### config.mk
export PLATFORM = ihp-sg13g2
export DESIGN_NAME = stepper_seq_ctrl_flat
export DESIGN_NICKNAME = d
export VERILOG_FILES = /design/src/rtl/stepper_pkg.sv /design/src/rtl/stepper_seq_ctrl_if.sv /design/src/rtl/stepper_seq_ctrl_step_timer.sv /design/src/rtl/stepper_seq_ctrl.sv /design/src/flat_wrapper.sv
export SDC_FILE = /design/constraint.sdc
export NUM_CORES = 1
export LEC_CHECK = 0
export BUFFER_PORTS_ARGS = -buffer_cell sg13g2_buf_2
export CAP_MARGIN = 15
export CORE_ASPECT_RATIO = 1.1
export CORE_MARGIN = 22
export CORE_UTILIZATION = 34
export CTS_CLUSTER_DIAMETER = 50
export DETAILED_ROUTE_END_ITERATION = 8
export PLACE_DENSITY_LB_ADDON = 0.1
export SLEW_MARGIN = 40
export SYNTH_ARGS = -nofsm -noshare
export SYNTH_HDL_FRONTEND = slang
export SYNTH_SLANG_ARGS = --single-unit
### constraint.sdc
create_clock -name clk -period 2 [get_ports clk]
set_input_delay 0.1 -clock clk [delete_from_list [all_inputs] [get_ports clk]]
set_output_delay 0.1 -clock clk [all_outputs]
set_load 0.01 [all_outputs]
### src/rtl/stepper_pkg.sv
// -----------------------------------------------------------------------------
// stepper_pkg
// Shared types and constants for the stepper sequence controller.
//   state_e       : controller state (IDLE, RUN)
//   PHASE_IDX_W   : width of the phase-table index
//   STEP_HALF/FULL: index increment per step in half-/full-step mode
//   PHASE_TABLE   : 8-entry coil pattern table, entry 0 = 4'b1000
//   phase_pattern : table lookup helper
// -----------------------------------------------------------------------------
package stepper_pkg;

  typedef enum logic {
    IDLE = 1'b0,
    RUN  = 1'b1
  } state_e;

  localparam int PHASE_IDX_W = 3;

  localparam logic [PHASE_IDX_W-1:0] STEP_HALF = 3'd1;
  localparam logic [PHASE_IDX_W-1:0] STEP_FULL = 3'd2;

  // Packed so that PHASE_TABLE[i] is entry i; listed from entry 7 down to 0.
  localparam logic [7:0][3:0] PHASE_TABLE = {
    4'b1001,  // 7
    4'b0001,  // 6
    4'b0011,  // 5
    4'b0010,  // 4
    4'b0110,  // 3
    4'b0100,  // 2
    4'b1100,  // 1
    4'b1000   // 0
  };

  function automatic logic [3:0] phase_pattern(input logic [PHASE_IDX_W-1:0] idx);
    return PHASE_TABLE[idx];
  endfunction

endpackage

### src/rtl/stepper_seq_ctrl_if.sv
// -----------------------------------------------------------------------------
// stepper_seq_ctrl_if
// Command/status and coil-pin bundle of the stepper sequence controller.
//   master : motion controller side (drives commands, reads status and coils)
//   slave  : stepper_seq_ctrl side
// Command : motor_enable, start, steps, dir, half_step, period, abort
// Status  : busy, done, steps_left, position
// Pins    : coil[3:0], coil_en
// -----------------------------------------------------------------------------
interface stepper_seq_ctrl_if #(
  parameter int DIV_W = 16,
  parameter int CNT_W = 16,
  parameter int POS_W = 24
);
  logic             motor_enable;
  logic             start;
  logic [CNT_W-1:0] steps;
  logic             dir;
  logic             half_step;
  logic [DIV_W-1:0] period;
  logic             abort;
  logic [3:0]       coil;
  logic             coil_en;
  logic             busy;
  logic             done;
  logic [CNT_W-1:0] steps_left;
  logic [POS_W-1:0] position;

  modport master (
    output motor_enable, start, steps, dir, half_step, period, abort,
    input  coil, coil_en, busy, done, steps_left, position
  );

  modport slave (
    input  motor_enable, start, steps, dir, half_step, period, abort,
    output coil, coil_en, busy, done, steps_left, position
  );
endinterface

### src/rtl/stepper_seq_ctrl_step_timer.sv
// -----------------------------------------------------------------------------
// step_timer
// Step-rate divider. load clears the count and latches max(period,1); while en
// is high the count runs 0..P-1 and tick pulses combinationally on the cycle
// whose clock edge completes a period. With en low the count is frozen.
// Ports: clk, reset (async, active-high), load, period[DIV_W], en, tick.
// -----------------------------------------------------------------------------
module step_timer #(
  parameter int DIV_W = 16
) (
  input  logic             clk,
  input  logic             reset,
  input  logic             load,
  input  logic [DIV_W-1:0] period,
  input  logic             en,
  output logic             tick
);

  logic [DIV_W-1:0] cnt_q, cnt_d;
  logic [DIV_W-1:0] per_q, per_d;

  assign tick = en && !load && (cnt_q == per_q - DIV_W'(1));

  // NOTE: every signal written in always_comb gets a default first, so no
  // path leaves it unassigned and no latch is inferred.
  always_comb begin
    cnt_d = cnt_q;
    per_d = per_q;
    if (load) begin
      cnt_d = '0;
      per_d = (period == '0) ? DIV_W'(1) : period;
    end else if (en) begin
      cnt_d = tick ? '0 : cnt_q + DIV_W'(1);
    end
  end

  // NOTE: sequential state uses non-blocking assignments only, so every flop
  // samples the pre-edge values regardless of statement order.
  always_ff @(posedge clk or posedge reset) begin
    if (reset) begin
      cnt_q <= '0;
      per_q <= DIV_W'(1);
    end else begin
      cnt_q <= cnt_d;
      per_q <= per_d;
    end
  end

endmodule

### src/rtl/stepper_seq_ctrl.sv
// -----------------------------------------------------------------------------
// stepper_seq_ctrl
// 4-coil stepper sequencer: accepts a move (steps, dir, half/full, period),
// steps through the 8-entry phase table at one step per period, tracks
// remaining steps and a signed position, and reports busy/done.
// Ports: clk, reset (async, active-high), bus (stepper_seq_ctrl_if.slave).
// All outputs are registered.
// Build option: STEPPER_HOLD_EN -- when defined, IDLE with motor_enable=1
// keeps the last pattern energised (holding torque) once a step has been made.
// -----------------------------------------------------------------------------
module stepper_seq_ctrl
  import stepper_pkg::*;
#(
  parameter int DIV_W = 16,
  parameter int CNT_W = 16,
  parameter int POS_W = 24
) (
  input  logic               clk,
  input  logic               reset,
  stepper_seq_ctrl_if.slave  bus
);

  state_e                 state_q, state_d;
  logic [PHASE_IDX_W-1:0] idx_q, idx_d;
  logic                   dir_q, dir_d;
  logic                   half_q, half_d;
  logic [3:0]             coil_q, coil_d;
  logic                   coil_en_q, coil_en_d;
  logic                   busy_q, busy_d;
  logic                   done_q, done_d;
  logic [CNT_W-1:0]       steps_left_q, steps_left_d;
  logic [POS_W-1:0]       position_q, position_d;
`ifdef STEPPER_HOLD_EN
  logic                   hold_ok_q, hold_ok_d;
`endif

  logic                   timer_load;
  logic                   timer_en;
  logic                   tick;
  logic [PHASE_IDX_W-1:0] step_size;
  logic [PHASE_IDX_W-1:0] idx_next;
  logic                   energise;

  assign timer_load = (state_q == IDLE) && bus.start && (bus.steps != '0);
  assign timer_en   = (state_q == RUN) && bus.motor_enable;

  step_timer #(.DIV_W(DIV_W)) u_step_timer (
    .clk    (clk),
    .reset  (reset),
    .load   (timer_load),
    .period (bus.period),
    .en     (timer_en),
    .tick   (tick)
  );

  // 3-bit arithmetic gives the modulo-8 wrap for free.
  assign step_size = half_q ? STEP_HALF : STEP_FULL;
  assign idx_next  = dir_q ? (idx_q - step_size) : (idx_q + step_size);

  always_comb begin
    state_d      = state_q;
    idx_d        = idx_q;
    dir_d        = dir_q;
    half_d       = half_q;
    busy_d       = busy_q;
    done_d       = 1'b0;
    steps_left_d = steps_left_q;
    position_d   = position_q;

    unique case (state_q)
      IDLE: begin
        if (bus.start) begin
          if (bus.steps != '0) begin
            state_d      = RUN;
            busy_d       = 1'b1;
            steps_left_d = bus.steps;
            dir_d        = bus.dir;
            half_d       = bus.half_step;
          end else begin
            done_d = 1'b1;
          end
        end
      end
      RUN: begin
        if (tick) begin
          idx_d        = idx_next;
          steps_left_d = steps_left_q - CNT_W'(1);
          position_d   = dir_q ? (position_q - POS_W'(1)) : (position_q + POS_W'(1));
          if (steps_left_q == CNT_W'(1)) begin
            state_d = IDLE;
            busy_d  = 1'b0;
            done_d  = 1'b1;
          end
        end
        // A coincident step is still applied above; only the move ends here.
        if (bus.abort) begin
          state_d = IDLE;
          busy_d  = 1'b0;
        end
      end
      default: state_d = IDLE;
    endcase

    // The step edge always shows the new pattern, even when it ends the move.
`ifdef STEPPER_HOLD_EN
    hold_ok_d = hold_ok_q || tick;
    energise  = bus.motor_enable && ((state_d == RUN) || tick || hold_ok_d);
`else
    energise  = bus.motor_enable && ((state_d == RUN) || tick);
`endif
    coil_d    = energise ? phase_pattern(idx_d) : 4'b0000;
    coil_en_d = energise;
  end

  always_ff @(posedge clk or posedge reset) begin
    if (reset) begin
      state_q      <= IDLE;
      idx_q        <= '0;
      dir_q        <= 1'b0;
      half_q       <= 1'b0;
      coil_q       <= '0;
      coil_en_q    <= 1'b0;
      busy_q       <= 1'b0;
      done_q       <= 1'b0;
      steps_left_q <= '0;
      position_q   <= '0;
`ifdef STEPPER_HOLD_EN
      hold_ok_q    <= 1'b0;
`endif
    end else begin
      state_q      <= state_d;
      idx_q        <= idx_d;
      dir_q        <= dir_d;
      half_q       <= half_d;
      coil_q       <= coil_d;
      coil_en_q    <= coil_en_d;
      busy_q       <= busy_d;
      done_q       <= done_d;
      steps_left_q <= steps_left_d;
      position_q   <= position_d;
`ifdef STEPPER_HOLD_EN
      hold_ok_q    <= hold_ok_d;
`endif
    end
  end

  assign bus.coil       = coil_q;
  assign bus.coil_en    = coil_en_q;
  assign bus.busy       = busy_q;
  assign bus.done       = done_q;
  assign bus.steps_left = steps_left_q;
  assign bus.position   = position_q;

endmodule

### src/flat_wrapper.sv
// flat-port wrapper written by rule: the top's interface ports become plain ports
module stepper_seq_ctrl_flat import stepper_pkg::*;
#(
  parameter int DIV_W = 16,
  parameter int CNT_W = 16,
  parameter int POS_W = 24
)
  (clk, reset, bus_motor_enable, bus_start, bus_steps, bus_dir, bus_half_step, bus_period, bus_abort, bus_coil, bus_coil_en, bus_busy, bus_done, bus_steps_left, bus_position);
  stepper_seq_ctrl_if #(.DIV_W(DIV_W), .CNT_W(CNT_W), .POS_W(POS_W)) bus_i ();
  input  logic clk;
  input  logic reset;
  input wire logic [$bits(bus_i.motor_enable)-1:0] bus_motor_enable;
  input wire logic [$bits(bus_i.start)-1:0] bus_start;
  input wire logic [$bits(bus_i.steps)-1:0] bus_steps;
  input wire logic [$bits(bus_i.dir)-1:0] bus_dir;
  input wire logic [$bits(bus_i.half_step)-1:0] bus_half_step;
  input wire logic [$bits(bus_i.period)-1:0] bus_period;
  input wire logic [$bits(bus_i.abort)-1:0] bus_abort;
  output wire logic [$bits(bus_i.coil)-1:0] bus_coil;
  output wire logic [$bits(bus_i.coil_en)-1:0] bus_coil_en;
  output wire logic [$bits(bus_i.busy)-1:0] bus_busy;
  output wire logic [$bits(bus_i.done)-1:0] bus_done;
  output wire logic [$bits(bus_i.steps_left)-1:0] bus_steps_left;
  output wire logic [$bits(bus_i.position)-1:0] bus_position;
  assign bus_i.motor_enable = bus_motor_enable;
  assign bus_i.start = bus_start;
  assign bus_i.steps = bus_steps;
  assign bus_i.dir = bus_dir;
  assign bus_i.half_step = bus_half_step;
  assign bus_i.period = bus_period;
  assign bus_i.abort = bus_abort;
  assign bus_coil = bus_i.coil;
  assign bus_coil_en = bus_i.coil_en;
  assign bus_busy = bus_i.busy;
  assign bus_done = bus_i.done;
  assign bus_steps_left = bus_i.steps_left;
  assign bus_position = bus_i.position;
  stepper_seq_ctrl #(.DIV_W(DIV_W), .CNT_W(CNT_W), .POS_W(POS_W)) u_core (.clk(clk), .reset(reset), .bus(bus_i));
endmodule
# Yosys cells after proc, flatten, opt, wreduce, memory -nomap -nowiden
# Memory sizes are Yosys's and may differ from the RTL's.
# Index checks and enable logic that the tools add are counted.
[op_classes]
add_sub_neg = 7
n_lt_le_gt_ge = 1
n_eq_ne = 7
muxes = 32
bitwise = 1
reduce_logical = 15
[ops]
columns = ["cell", "count"]
rows = [
  ["16-bit 2-to-1 mux", 7],
  ["16-bit one-hot mux with 2 select lines", 1],
  ["16-bit by 1-bit subtractor with 16-bit output, second input constant", 2],
  ["24-bit by 1-bit adder with 24-bit output, second input constant", 1],
  ["24-bit 2-to-1 mux", 1],
  ["24-bit by 1-bit subtractor with 24-bit output, second input constant", 1],
  ["16-bit by 1-bit adder with 16-bit output, second input constant", 1],
  ["16-bit by 1-bit == test with 1-bit output, second input constant", 1],
  ["16-bit == test", 1],
  ["16-bit zero test", 1],
  ["16-bit nonzero test", 1],
  ["1-bit 2-to-1 mux", 14],
  ["3-bit 2-to-1 mux", 3],
  ["4-bit 2-to-1 mux", 2],
  ["1-bit logical AND", 6],
  ["2-bit != test, second input constant", 3],
  ["3-bit != test, second input constant", 2],
  ["1-bit one-hot mux with 2 select lines", 3],
  ["3-bit AND reduction", 2],
  ["3-bit by 4-bit < comparator with 1-bit output, second input constant", 1],
  ["4-bit AND reduction", 1],
  ["3-bit adder", 1],
  ["3-bit subtractor", 1],
  ["2-bit 2-to-1 mux", 1],
  ["5 further kinds", 5],
]
[totals]
ff_bits = 85
rom_bits = 32
memories = 1
[mem_list]
columns = ["name", "depth", "word_bits", "read_ports", "rd_clocked_by_memory_dff", "wr", "line_no", "rtl"]
rows = [
  ["(name not given)", 8, 4, 1, 0, 0, "stepper_pkg.sv:35", "return PHASE_TABLE[idx];"],
]

# Logic depth before layout (Yosys ltp)
# Gate-level depths: netlist (run 1).
[logic_depth]
ltp_word = 12
ltp_mapped = 13
ltp_nobuf = 10

# By module
# From an unflattened synthesis (run 1), not the netlist that was laid out.
[unflattened]
cells_unflattened = 592
area_unflattened_um2 = 9679.4
[modules_own_cells]
columns = ["mod", "n_inst", "cells_each", "area_each_um2"]
rows = [
  ["stepper_seq_ctrl", 1, 371, 5845.7],
  ["step_timer", 1, 221, 3833.7],
]

# Worst setup path after synthesis (run 1)
# Ideal clock, no wire load.
[synth_path]
path_kind = "reg2reg"
start = "register u_core.u_step_timer.per_q[6]"
end = "register u_core.coil_q[1] (netlist: u_core.bus.coil[1])"
t_arrival_ps = 1630
t_required_ps = 1878
setup_slack_ps = 248
stages_incl_launch_ff = 13
period_less_slack_ps = 1752
path_cell_list = "dfrbpq_1 -> buf_4 -> or4_1 -> nor4_2 -> xnor2_1 -> nand2_1 -> and2_1 -> or4_1 -> buf_2 -> buf_4 -> o21ai_1 -> a221oi_1 -> mux2_1"
[synth_between]
elab_chain_len = 9
word_cells_on_any_way = 13
[synth_lines]
columns = ["item", "line_no", "rtl"]
rows = [
  ["from (decl)", "stepper_seq_ctrl_step_timer.sv:20", "logic [DIV_W-1:0] per_q, per_d;"],
  ["from (signal assigned)", "stepper_seq_ctrl_step_timer.sv:45", "per_q <= per_d;"],
  ["16-bit by 1-bit subtractor with 16-bit output *", "stepper_seq_ctrl_step_timer.sv:22", "assign tick = en && !load && (cnt_q == per_q - DIV_W'(1));"],
  ["16-bit == test *", "stepper_seq_ctrl_step_timer.sv:22", ""],
  ["1-bit logical AND *", "stepper_seq_ctrl_step_timer.sv:22", ""],
  ["parallel branches: the longest is 5 deep, another holds memory read 8 x 4 bit", "n/a", ""],
  ["4-bit 2-to-1 mux *", "stepper_seq_ctrl.sv:111", "coil_d = energise ? phase_pattern(idx_d) : 4'b0000;"],
  ["via u_core.coil_d[1]", "stepper_seq_ctrl.sv:27", "logic [3:0] coil_q, coil_d;"],
  ["to (signal assigned)", "stepper_seq_ctrl.sv:135", "coil_q <= coil_d;"],
  ["to (decl)", "stepper_seq_ctrl.sv:27", ""],
]
# Mark *: on every way through the listed nets, which the timed path passes. The select of a mux whose other input is x is not followed.
# A chain may end at the register's enable or synchronous reset.

# Final worst setup path (run 1)
[layout_path]
start = "register u_core.u_step_timer.cnt_q[2]"
end = "register u_core.coil_q[1] (netlist: u_core.bus.coil[1])"
[layout_between]
word_cells_on_any_way = 12
[layout_lines]
columns = ["item", "line_no", "rtl"]
rows = [
  ["from (decl)", "stepper_seq_ctrl_step_timer.sv:19", "logic [DIV_W-1:0] cnt_q, cnt_d;"],
  ["from (signal assigned)", "stepper_seq_ctrl_step_timer.sv:44", "cnt_q <= cnt_d;"],
  ["16-bit == test", "stepper_seq_ctrl_step_timer.sv:22", ""],
  ["1-bit logical AND", "stepper_seq_ctrl_step_timer.sv:22", ""],
  ["3-bit 2-to-1 mux", "stepper_seq_ctrl.sv:85", "if (tick) begin"],
  ["3-bit 2-to-1 mux", "stepper_seq_ctrl.sv:70", "unique case (state_q)"],
  ["via u_core.idx_d[2]", "stepper_seq_ctrl.sv:24", "logic [PHASE_IDX_W-1:0] idx_q, idx_d;"],
  ["memory read 8 x 4 bit", "n/a", ""],
  ["4-bit 2-to-1 mux (not written as such)", "stepper_pkg.sv:35", ""],
  ["4-bit 2-to-1 mux", "stepper_seq_ctrl.sv:111", ""],
  ["via u_core.coil_d[1]", "stepper_seq_ctrl.sv:27", ""],
]
# The timed path passes the listed nets, and every way through them passes these cells. The select of a mux whose other input is x is not followed.

==> flow_summary_export.csv, run 1 <==
group,metric,value,unit
power_and_ir_drop,p_per_area,453,nW/um^2
yosys,synth_top_cell_by_area,"dfrbpq_1",
final_layout,most-common-layout-cells,"buf_2 (91), dfrbpq_1 (82), buf_1 (68)",
power_and_ir_drop,p_int,0.00418,W
critical_path,critPathLaunchType,"flip-flop",
sta,worst_pin_slew,334,ps
placed_design,place_area,10500,um^2
placed_design,port_buffers,85,
final_layout,finalNonFillerCells,790,
detailed_routing,wl_metal3,9.14,mm
power_and_ir_drop,pwr-share-seq,50.8,%
grt,grt_pass1_wl,34.2,mm
critical_path,crit_slowest_cell,"or4_2",
detailed_routing,wl_metal2,12.5,mm
critical_path,critPathTopFamily,"simple AND/OR/NAND/NOR gates",
detailed_routing,wl,22.2,mm
critical_path,cp.arrival,2070,ps
run,cap_violations,0,
floorplanning,core,27800,um^2
critical_path,crit_cells,10,
detailed_routing,wl_per_cell,28.1,um
final_layout,antenna_cells,0,
critical_path,cp_max_fo,8,
clocking,cts_buffers,17,
critical_path,reg2reg_depth,10,
critical_path,crit_path_end_kind,"flip-flop",
clocking,cts.sinks,85,
final_layout,postLayoutCellArea,11900,um^2
grt,first_global_vias,5066,
sta,fmax,530,MHz
critical_path,cp_num_buf_inv,1,
clocking,cts_buffer_depth,2,
yosys,yosysTopAreaCellShare,43.4,%
yosys,synthesis.area,9590,um^2
detailed_routing,routed_via_density,6.31,
min_path,hp-class,"in2reg",
yosys,syn-num-nets,661,
detailed_routing,vias,4982,
detailed_routing,wl_metal4,546,um
clocking,root_buffer,"buf_8",
sta,setup-violations-final,0,
yosys,synth_area_leaders,"dfrbpq_1 (43%), o21ai_1 (6.2%), mux2_1 (4.7%)",
critical_path,worstSetupPathType,"reg2reg",
detailed_routing,routed.top_layer,"Metal4",
yosys,synth-seq-area-share,43.4,%
grt,antenna_found_initial,0,
yosys,postSynthCellCount,622,
power_and_ir_drop,switching_power,0.00119,W
detailed_routing,drc,0,
critical_path,crit_end,"u_core.bus.coil[1]",
power_and_ir_drop,ir_drop,7230,uV
power_and_ir_drop,power.share.clock,33.3,%
floorplanning,initial_utilization,34.5,%
floorplanning,die_x,204,um
detailed_routing,drt_iter0_markers,242,
clocking,cts_tree,"built",
grt,grt_max_degree,17,
clocking,htreeDepth,4,
critical_path,critPathRequiredTime,2190,ps
critical_path,setup.worst_path.start,"u_core.u_step_timer.cnt_q[2]",
clocking,clock_latency,310,ps
run_status,failed_checks,"fanout limit",
floorplanning,dieArea,44900,um^2
placed_design,gp_congestion,0.510,
grt,track_usage,6.70,%
clocking,clk_pin_slew,30,ps
final_layout,mostFrequentLayoutCell,"buf_2",
yosys,syn_area_per_cell,15.4,um^2
placed_design,dp_hpwl,17.1,mm
floorplanning,tapCellCount,0,
final_layout,fillers,1720,
power_and_ir_drop,leakage,1070,nW
placed_design,placedCellCount,728,
yosys,yosys_warnings,1,
final_layout,area_growth,23.6,%
critical_path,r2r_setup_slack,110,ps
sta,worst_clock_skew,12.3,ps
power_and_ir_drop,power.total,0.00537,W
sta,drv_fanout,1,
power_and_ir_drop,combPwrFrac,15.8,%
floorplanning,rows,46,
yosys,ys_types,32,
floorplanning,die_h,220,um
sta,max_slew_margin,86.7,%
grt,grt-ovfl-total,0,
sta,slew_violations,0,
final_layout,drive_above_1_share,16.6,%
critical_path,r2r_start,"u_core.u_step_timer.cnt_q[2]",
sta,finalHoldViolations,0,
detailed_routing,final_antenna_net_count,0,
sta,finalCritPeriodShare,94.4,%
yosys,synth_seq_cells,85,
final_layout,final_nets,820,
critical_path,r2r_end,"u_core.bus.coil[1]",
floorplanning,ios,86,
critical_path,crit_chain,"nor2b_1 > mux2_1 > nand2_1 > a221oi_1 > nand3_1 > or4_2 > nor2b_1 > xnor2_1 > inv_1 > mux2_1",
critical_path,critPathMaxStageDelay,350,ps
run_status,status,"complete, but fails checks",
final_layout,postLayoutCoreUtil,42.6,%
detailed_routing,firstDrtPassIters,5,
power_and_ir_drop,switching_share,22.2,%
sta,period_needed,1890,ps
state kept, by name (all words and copies together), names as in the netlist:
| name | flops |
|---|---|
| u_core.bus.position | 24 |
| u_core.bus.steps_left | 16 |
| u_core.u_step_timer.cnt_q | 16 |
| u_core.u_step_timer.per_q | 16 |
| u_core.bus.coil | 4 |
| u_core.idx_q | 3 |
| u_core.bus.busy | 1 |
| u_core.bus.coil_en | 1 |
| u_core.bus.done | 1 |
| u_core.dir_q | 1 |
| u_core.half_q | 1 |
| u_core.state_q | 1 |
synthesized netlist by cell type:
cell / n
dfrbpq_1: 85
o21ai_1: 65
nand2_1: 55
nor2_1: 36
buf_1: 34
inv_1: 29
xnor2_1: 29
nand3_1: 28
mux2_1: 25
nor3_1: 24
a21oi_1: 22
nor4_1: 21
and2_1: 20
nand2b_1: 18
xor2_1: 16
nor2b_1: 15
a21o_1: 11
a221oi_1: 11
nand4_1: 10
or4_1: 10
a22oi_1: 9
or2_1: 9
buf_2: 7
and3_1: 6
nand3b_1: 6
or3_1: 6
and4_1: 5
nor4_2: 4
buf_4: 3
buf_8: 1
nor2b_2: 1
nor3_2: 1
worst register-to-register path, delay by kind of cell, from the launching register on:
kind                   cells  stage delay [ps]
buffers and inverters      1               90
flip-flops                 1              240
AO/OA/AOI/OAI              1              180
XOR/XNOR                   1              140
AND/OR/NAND/NOR            5              830
multiplexers               2              270
cells by family after synthesis:
| logic type | synth area share (%) |
|---|---|
| simple gates | 27.1 |
| compound gates | 12.4 |
| flops | 43.4 |
| buf+inv | 5.58 |
| xor+xnor | 6.81 |
| mux | 4.73 |
what timing repair did:
action / in CTS / in global routing
pin swaps: 0 / 14
setup buffers: 0 / 12
endpoints found under the setup margin: 24 / 31
hold buffers: 22 / 0
gates resized for setup: 3 / 19
hold endpoints to repair: 22 / 0
cloned: 0 / 0
how the worst min path moves through the flow:
stage                                 start                  endpoint  slack [ps]  cells past startpoint
floorplan                           bus_dir              u_core.dir_q         200                      2
global placement    u_core.bus.position[23]   u_core.bus.position[23]         270                      1
detailed placement  u_core.bus.position[23]   u_core.bus.position[23]         280                      1
CTS                            bus_steps[9]  u_core.bus.steps_left[9]           8                      3
global route                   bus_steps[1]  u_core.bus.steps_left[1]          30                      3
finish                         bus_steps[1]  u_core.bus.steps_left[1]          30                      3
power by group through the flow:
stage	sequential [W]	clock, W	combinational (W)
after detailed placement	0.00275	0	0.000804
after global routing	0.00275	0.00190	0.000945
after floorplan	0.00271	0	0.000538
final	0.00273	0.00179	0.000852
after CTS	0.00273	0.00182	0.000838
after global placement	0.00275	0	0.000792
final cells by class:
cell class	count	area [um^2]	share of cell area (%)
Multi-Input combinational cell	463	4940	41.7
Clock inverter	11	59.9	0.505
Sequential cell	85	4170	35.2
Clock buffer	17	749	6.32
Inverter	29	158	1.33
Timing Repair Buffer	185	1770	15.0
through the flow:
| step | TNS, ps | setup WS (ps) | hold slack (ps) |
|---|---|---|---|
| global placement | 0 | 4.90 | 272 |
| floorplan | 0 | 221 | 196 |
| CTS | 0 | 1.70 | 7.78 |
| global route | -42.6 | -20.7 | 29.4 |
| finish | 0 | 112 | 26.4 |
| detailed placement | -76.4 | -26.0 | 279 |
routing by layer:
metal   global-route usage [%]  vias up
Metal4                   0.119        0
Metal3                    10.0       90
Metal1                       -     2581
Metal5                       0        -
Metal2                    17.5     2311
Note: power is estimated with default switching activity, not from simulation.
==> run 2: changes to the inputs <==
==> constraint.sdc (replaced) <==
create_clock -name clk -period 1.9 [get_ports clk]
set_input_delay 0.095 -clock clk [delete_from_list [all_inputs] [get_ports clk]]
set_output_delay 0.095 -clock clk [all_outputs]
set_load 0.01 [all_outputs]
==> run 2 against run 1 <==
  * Setup slack got worse by 89 ps
  * Clock skew decreased by 5.1 ps
  * Maximum frequency increased by 0.59%
  * Clock power increased by 5%
  * Critical endpoint is now u_core.bus.coil[3]
  * The flow still finishes with violations (fanout limit)
==> flow_summary_export.csv, run 2 (synthesis gave the netlist of run 1 again) <==
group,metric,value,unit
power_and_ir_drop,leakage,1040,nW
critical_path,r2r_setup_slack,20,ps
detailed_routing,drt_iter0_markers,242,
clocking,root_buffer,"buf_8",
grt,use_metal3,10.5,%
floorplanning,ios,86,
grt,first_global_vias,5293,
placed_design,gp_congestion,0.504,
sta,drv_fanout,1,
sta,fmax,533,MHz
detailed_routing,wl_metal3,9.21,mm
floorplanning,rows,46,
clocking,cts_buffers,17,
final_layout,mostFrequentLayoutCell,"buf_2",
sta,finalHoldViolations,0,
detailed_routing,wl_metal2,12.4,mm
sta,setup-violations-final,0,
min_path,hp-start,"bus_steps[9]",
power_and_ir_drop,p_per_area,470,nW/um^2
final_layout,finalNonFillerCells,803,
detailed_routing,wl_metal4,594,um
grt,antenna_found_initial,0,
sta,finalCritPeriodShare,98.8,%
placed_design,port_buffers,85,
power_and_ir_drop,ir_drop,4710,uV
clocking,cts.sinks,85,
run,cap_violations,0,
floorplanning,dieArea,44900,um^2
grt,grt_max_degree,17,
floorplanning,tapCellCount,0,
final_layout,area_growth,26.2,%
sta,setup-tns-final,0,ps
critical_path,r2r_end,"u_core.bus.coil[3]",
grt,grt-ovfl-total,0,
grt,busiest_layer,"Metal2",
floorplanning,initial_utilization,34.5,%
grt,grt_pass1_wl,34.8,mm
clocking,cts_tree,"built",
placed_design,placedCellCount,744,
floorplanning,die_x,204,um
floorplanning,die_h,220,um
final_layout,antenna_cells,0,
sta,rsz0062_at_grt,"true",
detailed_routing,firstDrtPassIters,4,
clocking,clk_pin_slew,30,ps
detailed_routing,drc,0,
clocking,clock_latency,300,ps
final_layout,most-common-layout-cells,"buf_2 (93), dfrbpq_1 (79), buf_1 (71)",
sta,max_slew_margin,85.4,%
sta,period_needed,1880,ps
final_layout,largest_reg_flops,24,
sta,timing.hold.ws,16.7,ps
final_layout,multi_input_comb_area,4950,um^2
critical_path,critPathRequiredTime,2080,ps
detailed_routing,vias,4967,
grt,metal4_usage,0.268,%
sta,worst_pin_slew,366,ps
critical_path,r2r_start,"u_core.u_step_timer.per_q[6]",
detailed_routing,wl_per_cell,27.6,um
critical_path,crit_path_end_kind,"flip-flop",
grt,use_metal2,16.9,%
final_layout,final_nets,833,
run_status,status,"complete, but fails checks",
critical_path,cp_max_fo,8,
clocking,htreeDepth,4,
final_layout,fillers,1748,
critical_path,reg2reg_depth,10,
clocking,cts_buffer_depth,2,
run_status,failed_checks,"fanout limit",
critical_path,worstSetupPathType,"reg2reg",
min_path,hp-class,"in2reg",
final_layout,drive_above_1_share,18.2,%
floorplanning,core,27800,um^2
min_path,hold_path_depth,3,
detailed_routing,routed_via_density,6.19,
critical_path,critPathLaunchType,"flip-flop",
detailed_routing,wl,22.2,mm
final_layout,final-seq-area,4170,um^2
critical_path,cp.arrival,2060,ps
sta,worst_clock_skew,7.23,ps
grt,track_usage,6.73,%
final_layout,postLayoutCoreUtil,43.5,%
placed_design,dp_hpwl,17.4,mm
detailed_routing,final_antenna_net_count,0,
sta,slew_violations,0,
min_path,worstHoldEndpoint,"u_core.bus.steps_left[9]",
==> run 2: cell count changes in the layout (fill, tap and decap cells not counted), moves of 3 or more <==
cell / change
buf_1: +3
buf_8: +4
dfrbpq_1: -3
dfrbpq_2: +3
nor3_1: -3
nor3_2: +3
==> run 2: what timing repair did <==
action	in CTS	in global routing
gates resized for setup	1	31
pin swaps	1	5
setup buffers	1	7
setup endpoints to repair	3	43
hold buffers	23	0
hold endpoints to repair	23	0
gates cloned	0	0
==> run 2: worst max-delay path by stage <==
stage	start	endpoint	slack, ps	cells after the start
4_1_cts	u_core.u_step_timer.per_q[1]	u_core.bus.coil[1]	5	12
2_1_floorplan	reset	u_core.bus.busy	130	1
5_1_grt	u_core.u_step_timer.per_q[6]	u_core.bus.coil[3]	-90	10
6_report	u_core.u_step_timer.per_q[6]	u_core.bus.coil[3]	20	10
3_5_place_dp	u_core.u_step_timer.per_q[5]	u_core.bus.coil[1]	0.6	10
3_3_place_gp	u_core.u_step_timer.per_q[5]	u_core.bus.coil[3]	30	10
==> run 2: worst max-delay path, stage by stage (launching register included) <==
cell and delay [ps]:
dfrbpq_2 180, or4_1 290, nor4_2 170, mux2_1 140, nand3_1 100, buf_1 100, nor4_2 150, buf_8 130
nand3_1 120, a221oi_1 230, mux2_1 150
==> run 2: stage by stage <==
stage	total power [W]	area, um^2	worst slack (ps)
after detailed placement	0.00377	10700	0.584
final	0.00568	12100	23.4
after global routing	0.00592	12100	-90.0
after floorplan	0.00342	9590	126
after global placement	0.00376	10700	26.7
after CTS	0.00570	11900	5.23
==> run 2: report_power, final <==
| group | internal [W] | total, W | switching (W) |
|---|---|---|---|
| clock | 0.00128 | 0.00188 | 0.000600 |
| sequential | 0.00271 | 0.00287 | 0.000164 |
| combinational | 0.000445 | 0.000932 | 0.000487 |
==> run 2: layout make-up <==
class	instances	area share, %
inverter	29	1.32
timing repair buffer	198	16.5
sequential	85	34.5
clock inverter	11	0.495
clock buffer	17	6.20
multi-input combinational	463	41.0
==> run 2: per-layer routing <==
metal	vias to the layer above	share of wire, %
Metal1	2609	-
Metal2	2274	56
Metal3	84	42
Metal4	0	2.7
Metal5	-	0
==> run 3: changes to the inputs <==
--- a/config.mk
+++ b/config.mk
@@ -8,7 +8,7 @@
 export BUFFER_PORTS_ARGS = -buffer_cell sg13g2_buf_2
 export CAP_MARGIN = 15
 export CORE_ASPECT_RATIO = 1.1
-export CORE_MARGIN = 22
+export CORE_MARGIN = 20
 export CORE_UTILIZATION = 34
 export CTS_CLUSTER_DIAMETER = 50
 export DETAILED_ROUTE_END_ITERATION = 8
==> run 3 against run 2 <==
  * The run still ends with fanout limit unresolved
  * Combinational power grew 2%
  * Setup slack gained 17 ps
  * Wire length shrank 3.3%
  * First-iteration DRC count grew 5.0%
  * Global-route usage is essentially flat
  * Critical path type unchanged
  * Sequential share of layout area shrank 0.13 points
  * Sequential cell count is the same
  * Die area shrank 3.7%
  * Via count shrank 1.3%
  * Hold slack gained 14 ps
==> flow_summary_export.csv, run 3 (synthesis gave the netlist of run 1 again) <==
group,metric,value,unit
critical_path,critPathLaunchType,"flip-flop",
placed_design,port_buffers,85,
placed_design,dp_hpwl,16.6,mm
final_layout,fillers,1661,
detailed_routing,wl,21.4,mm
power_and_ir_drop,p_per_area,470,nW/um^2
min_path,hp-class,"in2reg",
placed_design,placedCellCount,741,
floorplanning,ios,86,
final_layout,area_growth,26.6,%
clocking,clk_pin_slew,30,ps
detailed_routing,vias,4901,
clocking,cts_tree,"built",
clocking,cts_buffer_depth,2,
power_and_ir_drop,leakage,1010,nW
sta,finalHoldViolations,0,
detailed_routing,wl_metal2,11.5,mm
final_layout,multi_input_comb_area,4960,um^2
power_and_ir_drop,combPwrFrac,16.6,%
sta,rsz0062_at_grt,"true",
detailed_routing,wl_metal4,285,um
min_path,hold_path_depth,3,
critical_path,reg2reg_depth,12,
clocking,cts_buffers,17,
final_layout,mostFrequentLayoutCell,"buf_2",
clocking,htreeDepth,4,
final_layout,postLayoutCoreUtil,44.7,%
critical_path,cp.arrival,2040,ps
grt,grt_pass1_wl,33.8,mm
power_and_ir_drop,switching_share,22.0,%
detailed_routing,final_antenna_net_count,0,
final_layout,final_nets,838,
critical_path,critPathTopFamily,"simple AND/OR/NAND/NOR gates",
clocking,cts.sinks,85,
sta,period_needed,1860,ps
run,cap_violations,0,
critical_path,critPathRequiredTime,2080,ps
sta,timing.hold.ws,30.4,ps
sta,worst_pin_slew,374,ps
sta,slew_violations,0,
grt,track_usage,6.73,%
grt,grt_max_degree,17,
grt,first_global_vias,5170,
critical_path,critPathMaxStageDelay,250,ps
sta,finalCritPeriodShare,97.9,%
critical_path,crit_path_end_kind,"flip-flop",
final_layout,antenna_cells,0,
power_and_ir_drop,pwr-share-seq,50.2,%
sta,max_slew_margin,85.1,%
detailed_routing,drt_iter0_markers,254,
placed_design,gp_congestion,0.516,
sta,setup-tns-final,0,ps
critical_path,crit_slowest_cell,"or4_1",
power_and_ir_drop,p_int,0.00445,W
final_layout,final-seq-area,4170,um^2
floorplanning,initial_utilization,35.3,%
detailed_routing,wl_metal3,9.71,mm
floorplanning,rows,45,
power_and_ir_drop,switching_power,0.00126,W
power_and_ir_drop,power.share.clock,33.1,%
floorplanning,dieArea,43200,um^2
grt,antenna_found_initial,0,
floorplanning,die_h,216,um
critical_path,cp_num_buf_inv,3,
sta,worst_clock_skew,9.81,ps
sta,setup-violations-final,0,
floorplanning,die_x,200,um
final_layout,drive_above_1_share,18.9,%
critical_path,cp_max_fo,7,
floorplanning,tapCellCount,0,
final_layout,largest_reg_flops,24,
detailed_routing,routed_via_density,6.07,
critical_path,crit_cells,12,
grt,grt-ovfl-total,0,
final_layout,postLayoutCellArea,12100,um^2
detailed_routing,drc,0,
sta,drv_fanout,1,
final_layout,most-common-layout-cells,"buf_2 (99), dfrbpq_1 (79), buf_1 (67)",
floorplanning,core,27200,um^2
critical_path,crit_chain,"or4_1 > buf_1 > nor4_2 > xnor2_1 > nand2_1 > and2_1 > or4_1 > buf_8 > nor2b_2 > xnor2_1 > buf_1 > mux2_1",
clocking,clock_latency,300,ps
run_status,failed_checks,"fanout limit",
detailed_routing,firstDrtPassIters,6,
clocking,root_buffer,"buf_8",
detailed_routing,wl_per_cell,26.5,um
run_status,status,"complete, but fails checks",
critical_path,worstSetupPathType,"reg2reg",
final_layout,finalNonFillerCells,808,
sta,fmax,538,MHz
placed_design,place_area,10600,um^2
power_and_ir_drop,ir_drop,6400,uV
## run 3: through the flow
step,worst slack (ps),total power [W]
finish,40.5,0.00571
global route,-103,0.00594
CTS,11.7,0.00571
detailed placement,-48.3,0.00376
global placement,49.4,0.00375
floorplan,126,0.00342
## run 3: layout make-up
| type | instances | area share, % |
|---|---|---|
| repair buffers | 203 | 16.7 |
| multi-input cells | 463 | 40.9 |
| flip-flops and latches | 85 | 34.4 |
| clock inverters | 11 | 0.493 |
| inverters | 29 | 1.32 |
| clock buffers | 17 | 6.17 |
## run 3: repair_timing
| action | 4_1_cts | 5_1_grt |
|---|---|---|
| endpoints found under the setup margin | 24 | 50 |
| endpoints found under the hold margin | 26 | 0 |
| hold buffers | 26 | 0 |
| gates resized for setup | 5 | 31 |
| setup buffers | 7 | 7 |
| pin swaps | 10 | 15 |
## run 3: worst paths after layout
path	startpoint	end	slack [ps]
setup / recovery	u_core.u_step_timer.per_q[5]	u_core.bus.coil[3]	40
setup reg to reg	u_core.u_step_timer.per_q[5]	u_core.bus.coil[3]	40
hold reg to reg	u_core.bus.position[23]	u_core.bus.position[23]	280
hold / removal	bus_steps[0]	u_core.bus.steps_left[0]	30
min in group asynchronous	reset	u_core.bus.steps_left[8]	160
max in group asynchronous	reset	u_core.u_step_timer.per_q[9]	1160
## run 3: power groups by stage
stage          sequential [W]  clock (W)  combinational, W
6_report              0.00287    0.00189          0.000949
5_1_grt               0.00289    0.00200           0.00105
4_1_cts               0.00286    0.00192          0.000927
3_5_place_dp          0.00288          0          0.000880
3_3_place_gp          0.00288          0          0.000869
2_1_floorplan         0.00285          0          0.000567
## run 3: per-layer routing
| metal | track usage, % | vias to the layer above | share of wire [%] |
|---|---|---|---|
| Metal2 | 15.9 | 2225 | 53 |
| Metal5 | 0 | - | 0 |
| Metal3 | 11.4 | 73 | 45 |
| Metal1 | - | 2603 | - |
| Metal4 | 0 | 0 | 1.3 |
## run 3: worst register-to-register path, delay by kind of cell, from the launching register on
kind / cells / stage delay (ps)
and+or+nand+nor: 6 / 820
buffers and inverters: 3 / 310
xor gates and xnor gates: 2 / 260
DFF: 1 / 170
muxes: 1 / 170
